**src/rtl/neokeon_pkg.sv**
```systemverilog
// Shared Neokeon word type and rotate helpers used by the Theta/Pi1/Pi2 datapath blocks.
package neokeon_pkg;

    localparam int NK_WORD_W = 32;

    typedef logic [NK_WORD_W-1:0] nk_word_t;

    // Bit i of the result takes bit (i+n) mod 32 of the input; n=0 is identity.
    function automatic nk_word_t rotr(input nk_word_t x, input int n);
        nk_word_t r;
        r = '0;
        for (int i = 0; i < NK_WORD_W; i++) begin
            r[i] = x[(i + n) % NK_WORD_W];
        end
        return r;
    endfunction

    function automatic nk_word_t rotl(input nk_word_t x, input int n);
        return rotr(x, (NK_WORD_W - (n % NK_WORD_W)) % NK_WORD_W);
    endfunction

endpackage

```
**src/rtl/nk_valid_reg.sv**
```systemverilog
// Generic data+valid pipeline register: data captured only on valid, held otherwise;
// synchronous active-low reset clears both.
module nk_valid_reg #(
    parameter int DATA_W = 32
) (
    input  logic              i_clk,
    input  logic              i_rst_n,
    input  logic              i_valid,
    input  logic [DATA_W-1:0] i_data,
    output logic [DATA_W-1:0] o_data,
    output logic              o_valid
);

    logic [DATA_W-1:0] r_data;
    logic              r_valid;

    always_ff @(posedge i_clk) begin
        if (!i_rst_n) begin
            r_data  <= '0;
            r_valid <= 1'b0;
        end else begin
            r_valid <= i_valid;
            if (i_valid) begin
                r_data <= i_data;
            end
        end
    end

    assign o_data  = r_data;
    assign o_valid = r_valid;

endmodule

```
**src/rtl/neokeon_rotr32_by2_fun.sv**
```systemverilog
// Fixed rotate-right of a 32-bit Neokeon word, optionally behind a valid-qualified register.
module neokeon_rotr32_by2_fun
    import neokeon_pkg::*;
#(
    parameter int DATA_W  = 32,
    parameter int ROT     = 2,
    parameter int REG_OUT = 1
) (
    input  logic              inClk,
    input  logic              inRstN,
    input  logic              inValid,
    input  logic [DATA_W-1:0] inDataWord,
    output logic [DATA_W-1:0] outputData,
    output logic              outValid
);

    if (DATA_W != NK_WORD_W) begin : g_bad_width
        $error("neokeon_rotr32_by2_fun: DATA_W must be 32");
    end
    if (ROT < 0 || ROT >= DATA_W) begin : g_bad_rot
        $error("neokeon_rotr32_by2_fun: ROT must be in 0..DATA_W-1");
    end

    nk_word_t w_rot;

    assign w_rot = rotr(inDataWord, ROT);

    if (REG_OUT != 0) begin : g_reg
        nk_valid_reg #(
            .DATA_W (DATA_W)
        ) u_out_reg (
            .i_clk   (inClk),
            .i_rst_n (inRstN),
            .i_valid (inValid),
            .i_data  (w_rot),
            .o_data  (outputData),
            .o_valid (outValid)
        );
    end else begin : g_comb
        // Clock and reset have no function in the combinational build.
        logic w_unused;
        assign w_unused   = &{1'b0, inClk, inRstN};
        assign outputData = w_rot;
        assign outValid   = inValid;
    end

endmodule

```
**config.mk**
```make
export PLATFORM = ihp-sg13g2
export DESIGN_NAME = neokeon_rotr32_by2_fun
export DESIGN_NICKNAME = d
export VERILOG_FILES = /design/src/rtl/neokeon_pkg.sv /design/src/rtl/nk_valid_reg.sv /design/src/rtl/neokeon_rotr32_by2_fun.sv
export SDC_FILE = /design/constraint.sdc
export NUM_CORES = 1
export LEC_CHECK = 0
export BUFFER_PORTS_ARGS = -buffer_cell sg13g2_buf_4
export CORE_MARGIN = 17
export CORE_UTILIZATION = 44
export CTS_CLUSTER_SIZE = 7
export DETAILED_ROUTE_END_ITERATION = 8
export PLACE_DENSITY = 0.77
export SYNTH_ARGS = -nofsm -noshare
export SYNTH_HDL_FRONTEND = slang
export SYNTH_SLANG_ARGS = --single-unit
```
**constraint.sdc**
```tcl
create_clock -name inClk -period 0.8 [get_ports inClk]
set_input_delay 0.08 -clock inClk [delete_from_list [all_inputs] [get_ports inClk]]
set_output_delay 0.08 -clock inClk [all_outputs]
set_load 0.05 [all_outputs]
```
# Word-level counts from Yosys, hierarchy flattened
# Index checks and enable logic that the tools add are counted.
# totals
reg_bits,33
output_inout_bits,33

# Depth between registers and ports, before layout
# Gate-level depths: netlist (run 1).
# logic_depth
word_depth,0
ltp_mapped,4
mapped_depth_nobuf,2

# Worst setup path before layout (run 1)
# No wires, ideal clock.
# synth_path
path_kind,register to register
from,"register, netlist name g_reg.u_out_reg.o_data[31]"
to,"register g_reg.u_out_reg.r_data[31], in the netlist g_reg.u_out_reg.o_data[31]"
setup_ns,0.116
arrival_time_ns,0.542
required_ns,0.684
setup_slack_ns,0.142
path_stages_with_launch,3
path_buffers,0
period_less_slack_ns,0.658
cell_sequence,dfrbpq_1 mux2_2 and2_1
# synth_rtl
element,line,source
to (signal assigned),nk_valid_reg.sv:24,r_data <= i_data;
to (decl),nk_valid_reg.sv:14,logic [DATA_W-1:0] r_data;

# Worst setup path in the final report (run 1)
# layout_path
from,"register g_reg.u_out_reg.r_data[20], in the netlist g_reg.u_out_reg.o_data[20]"
to,output port outputData[20]
# layout_rtl
element,line,source
to (decl),neokeon_rotr32_by2_fun.sv:13,"output logic [DATA_W-1:0] outputData,"
# No word-level cell between the ends.

==> key figures, run 1 <==
Outcome
  – Status: finished, final reports clean

Synth
  – Mapped Cells: 107
  – Leading area contributor after synthesis: dfrbpq_1
  – Top post-synthesis cells by area: dfrbpq_1 (59%), mux2_1 (19%), and2_1 (11%)
  – Post-synthesis sequential area ratio: 59.36%
  – Seq cells post-synth: 33
  – Top FF cell, synth: dfrbpq_1
  – Top cell type's share of synthesized area: 59.36%
  – Syn avg cell area: 25.45 um^2
  – Post-synth top cells: and2_1 (33), dfrbpq_1 (33), mux2_1 (29), buf_16 (4), mux2_2 (3)
  – Yosys warns: 1
  – Synth unique cells: 8
  – Synthesized area: 2723 um^2

Worst setup path
  – CP endpoint kind: primary output
  – Worst Path Buf+Inv: 1
  – Arr. time, crit path: 560 ps
  – Crit Path Class: register to primary output
  – Req. time, crit path: 720 ps
  – Slowest cell on crit path: dfrbpq_1
  – Cell Chain, Critical Path: buf_4
  – Startpoint types: register
  – Family with the most delay on the worst path: flip-flops
  – Critical path fanouts, max: 2
  – Crit path largest cell delay: 200 ps

Clock network
  – Clock net sink count: 33
  – CTS root buffer: buf_4
  – TritonCTS clock tree: built
  – Clock latency on the worst-skew pair: 220 ps
  – Hold Buf Count CTS: 0
  – Number of H-tree levels: 3
  – Setup bufs post-CTS: 0
  – Worst-path clk slew: 40 ps
  – Longest Clk Path Bufs: 2
  – CTS Buf Count: 9
  – Post-CTS sizing: 0

STA
  – Max Slew Vio Count: 0
  – Relative slew slack: 94.71%
  – Post-route setup TNS: 0 ps
  – RSZ-0062 raised after global routing: no
  – Fin crit period: 637.1 ps
  – Final Cycle Share: 79.64%
  – Slew @ Worst Pin: 132.7 ps
  – Max-fanout violation count: 0
  – FMAX: 1.570 GHz
  – Setup violators final: 0
  – Final Hold Vio Count: 0
  – Final setup skew: 0 ps

Route
  – First-pass DRT Iterations: 4
  – Antenna-violating nets left: 0
  – Metal4 routed WL: 23 um
  – Drt wl/cell: 23.56 um
  – Avg Vias per Cell: 4.462
  – Vias: 1004
  – Initial DRC count: 56
  – Metal3 WL: 2261 um
  – # DRC: 0
  – WL final: 5300 um
  – Metal2 WL: 3014 um

Pwr
  – Max VDD drop: 3076 uV
  – P_leak: 157.5 nW
  – Pwr Density: 943.1 nW/um^2

GRT
  – Number of global-route vias before repair: 1171
  – Gr ovfl total: 0
  – Initial antenna violation count: 0
  – Pin count of the biggest net entering global routing: 9
  – First-pass GRT wire length: 8287 um
  – GR Util All Layers: 6.230%

Placement
  – PortBufs: 67
  – Hpwl dp: 4360 um
  – GPL Wtd Cong: 0.5464

Cells and area
  – Area growth syn-to-layout: 46.50%
  – Layout Utilization: 67.45%
  – Nets: 255
  – N_diodes: 0
  – Layout cell share with drive strength beyond 1: 36.89%

Die
  – Die width: 112.7 um
  – Initial Utilization: 46.04%
  – Die area: 12700 um^2
  – I/O pins: 68
  – Die outline height: 112.7 um
  – Tap cells: 0
  – Row count: 20
  – Core box area: 5915 um^2

Job
  – Max-cap viol count: 0

Hold path
  – Hold Path Class: primary input to register
[worst paths after layout]
kind                            slack [ps]                               startpoint                                 endpoint  cells after the start
worst max-delay path                   160  g_reg.u_out_reg.o_data[20]$_SDFFE_PN0P_                           outputData[20]                      1
worst min register to register         390  g_reg.u_out_reg.o_data[18]$_SDFFE_PN0P_  g_reg.u_out_reg.o_data[18]$_SDFFE_PN0P_                      2
worst max register to register         280  g_reg.u_out_reg.o_data[20]$_SDFFE_PN0P_  g_reg.u_out_reg.o_data[20]$_SDFFE_PN0P_                      2
worst min-delay path                    40                                   inRstN  g_reg.u_out_reg.o_data[30]$_SDFFE_PN0P_                      2
[state kept, by name, summed over array words and instances, names as in the netlist]
signal	count
g_reg.u_out_reg.o_data	32
g_reg.u_out_reg.o_valid	1
[cells by family after synthesis]
family | count (synthesis) | synth area share [%]
buffers and inverters | 8 | 7.861
other | 1 | 0.2665
muxes | 32 | 21.52
DFF | 33 | 59.36
and+or+nand+nor | 33 | 10.99
[placed cells by master, fill, tap and decap left out]
master    instances
mux2_1           29
buf_2             2
mux2_2            3
inv_1             7
buf_4            77
buf_8             1
buf_1             7
dfrbpq_1         33
and2_1           33
tiehi            33
[final cells by class]
cell class	instances	area, um^2
Clock inverter	7	38.10
Sequential cell	33	1617
Timing Repair Buffer	78	1080
Fill cell	262	1925
Clock buffer	9	130.6
Tie cell	33	239.5
Multi-Input combinational cell	65	885.4
[routing by layer]
metal	GRT usage [%]	part of all wire [%]	vias to the layer above
Metal1	-	-	578
Metal4	0	0.43	0
Metal5	0	0	-
Metal2	16.36	57	420
Metal3	9.410	43	6
[per-stage QoR]
step                std cells  setup WS (ps)  total power [mW]  hold WS [ps]  cell area [um^2]
CTS                       225          152.1             3.790         40.23              3990
finish                    225          162.9             3.763         43.92              3990
floorplan                 139          142.0             2.742         252.5              2956
global placement          209          105.9             2.942         264.9              3821
global route              225          113.3             3.907         29.02              3990
detailed placement        209          82.58             2.951         270.0              3821
[power by group]
part | switching [mW] | internal [mW]
logic | 0.272 | 0.288
clock network | 0.399 | 0.438
registers | 0.0325 | 2.33
Note: power is estimated with default switching activity, not from simulation.
==> run 2: changes to the inputs <==
--- a/config.mk
+++ b/config.mk
@@ -5,12 +5,13 @@
 export SDC_FILE = /design/constraint.sdc
 export NUM_CORES = 1
 export LEC_CHECK = 0
+export ABC_AREA = 1
 export BUFFER_PORTS_ARGS = -buffer_cell sg13g2_buf_4
 export CORE_MARGIN = 17
-export CORE_UTILIZATION = 44
+export CORE_UTILIZATION = 53
 export CTS_CLUSTER_SIZE = 7
 export DETAILED_ROUTE_END_ITERATION = 8
-export PLACE_DENSITY = 0.77
+export PLACE_DENSITY = 0.82
 export SYNTH_ARGS = -nofsm -noshare
 export SYNTH_HDL_FRONTEND = slang
 export SYNTH_SLANG_ARGS = --single-unit
==> key figures, run 2 <==
Outcome
  – Status: finished, final reports clean

STA
  – Final setup skew: 0 ps
  – Max Slew Vio Count: 0
  – Final Cycle Share: 79.79%
  – Final Hold Vio Count: 0
  – Setup violators final: 0
  – Fin crit period: 638.3 ps
  – Slew @ Worst Pin: 153.5 ps
  – Max-fanout violation count: 0
  – Post-route setup slack: 161.7 ps
  – FMAX: 1.567 GHz
  – Post-route setup TNS: 0 ps
  – Relative slew slack: 93.88%
  – RSZ-0062 raised after global routing: no

Synth
  – Seq cells post-synth: 33
  – Post-synth top cells: nand2_1 (67), inv_1 (65), dfrbpq_1 (33), nand2_2 (30), nor2b_2 (30)
  – Leading area contributor after synthesis: dfrbpq_1
  – Syn avg cell area: 15.04 um^2
  – Top FF cell, synth: dfrbpq_1
  – Most common cell in the synthesized netlist: nand2_1
  – Yosys warns: 1
  – Synthesized area: 3609 um^2
  – Synth unique cells: 11
  – Mapped Cells: 240
  – Top post-synthesis cells by area: dfrbpq_1 (45%), nand2_1 (13%), nor2b_2 (11%)
  – Post-synthesis sequential area ratio: 44.80%
  – Top cell type's share of synthesized area: 44.80%

Worst setup path
  – Slowest cell on crit path: dfrbpq_1
  – Arr. time, crit path: 560 ps
  – Cell Chain, Critical Path: buf_4
  – Family with the most delay on the worst path: flip-flops
  – Req. time, crit path: 720 ps
  – Crit Path Class: register to primary output
  – CP endpoint kind: primary output
  – Crit path largest cell delay: 200 ps
  – Critical path fanouts, max: 2
  – Worst Path Buf+Inv: 1
  – Startpoint types: register

Cells and area
  – Commonest non-fill, non-tap cells in the layout: buf_4 (79), inv_1 (72), nand2_1 (67), dfrbpq_1 (33), tiehi (33)
  – Register area: 1617 um^2
  – Filler instances: 321
  – Max FFs per register: 32
  – Nets: 389
  – N_diodes: 0
  – Area growth syn-to-layout: 32.98%
  – Area of the multi-input gates: 1212 um^2
  – Commonest non-fill, non-tap cell in the layout: buf_4
  – Layout cell share with drive strength beyond 1: 40.95%

Clock network
  – CTS Buf Count: 9
  – Clock net sink count: 33
  – Longest Clk Path Bufs: 2
  – Worst-path clk slew: 40 ps
  – Number of H-tree levels: 3
  – Clock latency on the worst-skew pair: 220 ps
  – Post-CTS sizing: 0
  – TritonCTS clock tree: built
  – Setup bufs post-CTS: 0
  – CTS root buffer: buf_4
  – Hold Buf Count CTS: 0

Route
  – Avg Vias per Cell: 4.134
  – # DRC: 0
  – Vias: 1484
  – Initial DRC count: 42
  – Highest signal layer in the routed design: Metal5
  – Metal3 WL: 2470 um
  – WL final: 6292 um
  – Antenna-violating nets left: 0
  – First-pass DRT Iterations: 4
  – Metal4 routed WL: 92 um
  – Metal2 WL: 3714 um
  – Drt wl/cell: 17.53 um

Job
  – Max-cap viol count: 0

Placement
  – GPL Wtd Cong: 0.5111
  – Placement Setup Slack: 120.5 ps
  – PortBufs: 67
  – Hpwl dp: 5233 um

Hold path
  – Hold Path Class: primary input to register

Die
  – Die width: 116.5 um
  – Die outline height: 116.5 um
  – I/O pins: 68
  – Initial Utilization: 55.39%
  – Row count: 21
  – Tap cells: 0
  – Core box area: 6516 um^2
  – Die area: 13580 um^2

GRT
  – Number of global-route vias before repair: 1565
  – Pin count of the biggest net entering global routing: 9
  – GR Util All Layers: 6.709%
  – Gr ovfl total: 0
  – Initial antenna violation count: 0
  – First-pass GRT wire length: 9842 um

Pwr
  – P_leak: 144.3 nW
  – Total power: 3.986 mW
  – Max VDD drop: 11200 uV
  – Pwr Density: 830.6 nW/um^2
run 2: cell type report:
type	instances	area share, %
sequential	33	33.69
multi-input combinational	129	25.26
timing repair buffer	82	24.46
inverter	66	8.091
tie	33	4.991
clock buffer	9	2.722
clock inverter	7	0.7940
run 2: cells by family after synthesis:
| group | count (synthesis) | synth area share, % |
|---|---|---|
| buffers and inverters | 77 | 21.42 |
| DFF | 33 | 44.80 |
| other | 1 | 0.2011 |
| and+or+nand+nor | 129 | 33.58 |
run 2: through the flow:
stage	area (um^2)	hold slack [ps]	std cells	utilization, %
floorplan	3841	230.6	272	-
global placement	4630	270.9	343	71.07
detailed placement	4630	271.6	343	71.07
CTS	4799	36.60	359	73.66
global route	4799	29.98	359	73.66
finish	4799	44.78	359	73.66
run 2: path summary, 6_finish.rpt:
kind / depth (start not counted) / startpoint / end / slack (ps)
max reg2reg: 3 / g_reg.u_out_reg.o_data[7]$_SDFFE_PN0P_ / g_reg.u_out_reg.o_data[7]$_SDFFE_PN0P_ / 300
min: 3 / inRstN / g_reg.u_out_reg.o_valid$_SDFF_PN0_ / 40
min reg2reg: 3 / g_reg.u_out_reg.o_data[30]$_SDFFE_PN0P_ / g_reg.u_out_reg.o_data[30]$_SDFFE_PN0P_ / 360
max: 1 / g_reg.u_out_reg.o_data[19]$_SDFFE_PN0P_ / outputData[19] / 160
run 2: where the power goes:
part | switching, mW | internal (mW)
Combinational | 0.397 | 0.362
Clock | 0.405 | 0.438
Sequential | 0.0378 | 2.35
run 2: worst reg2reg max path, stage by stage, from the launching register on:
cell,delay [ps]
dfrbpq_1,200
inv_1,50
nand2_2,30
nor2b_2,100
run 2: per-layer routing:
metal	track usage [%]	up-vias
Metal1	-	880
Metal2	18.76	586
Metal3	9.352	15
Metal4	0	3
Metal5	0	-
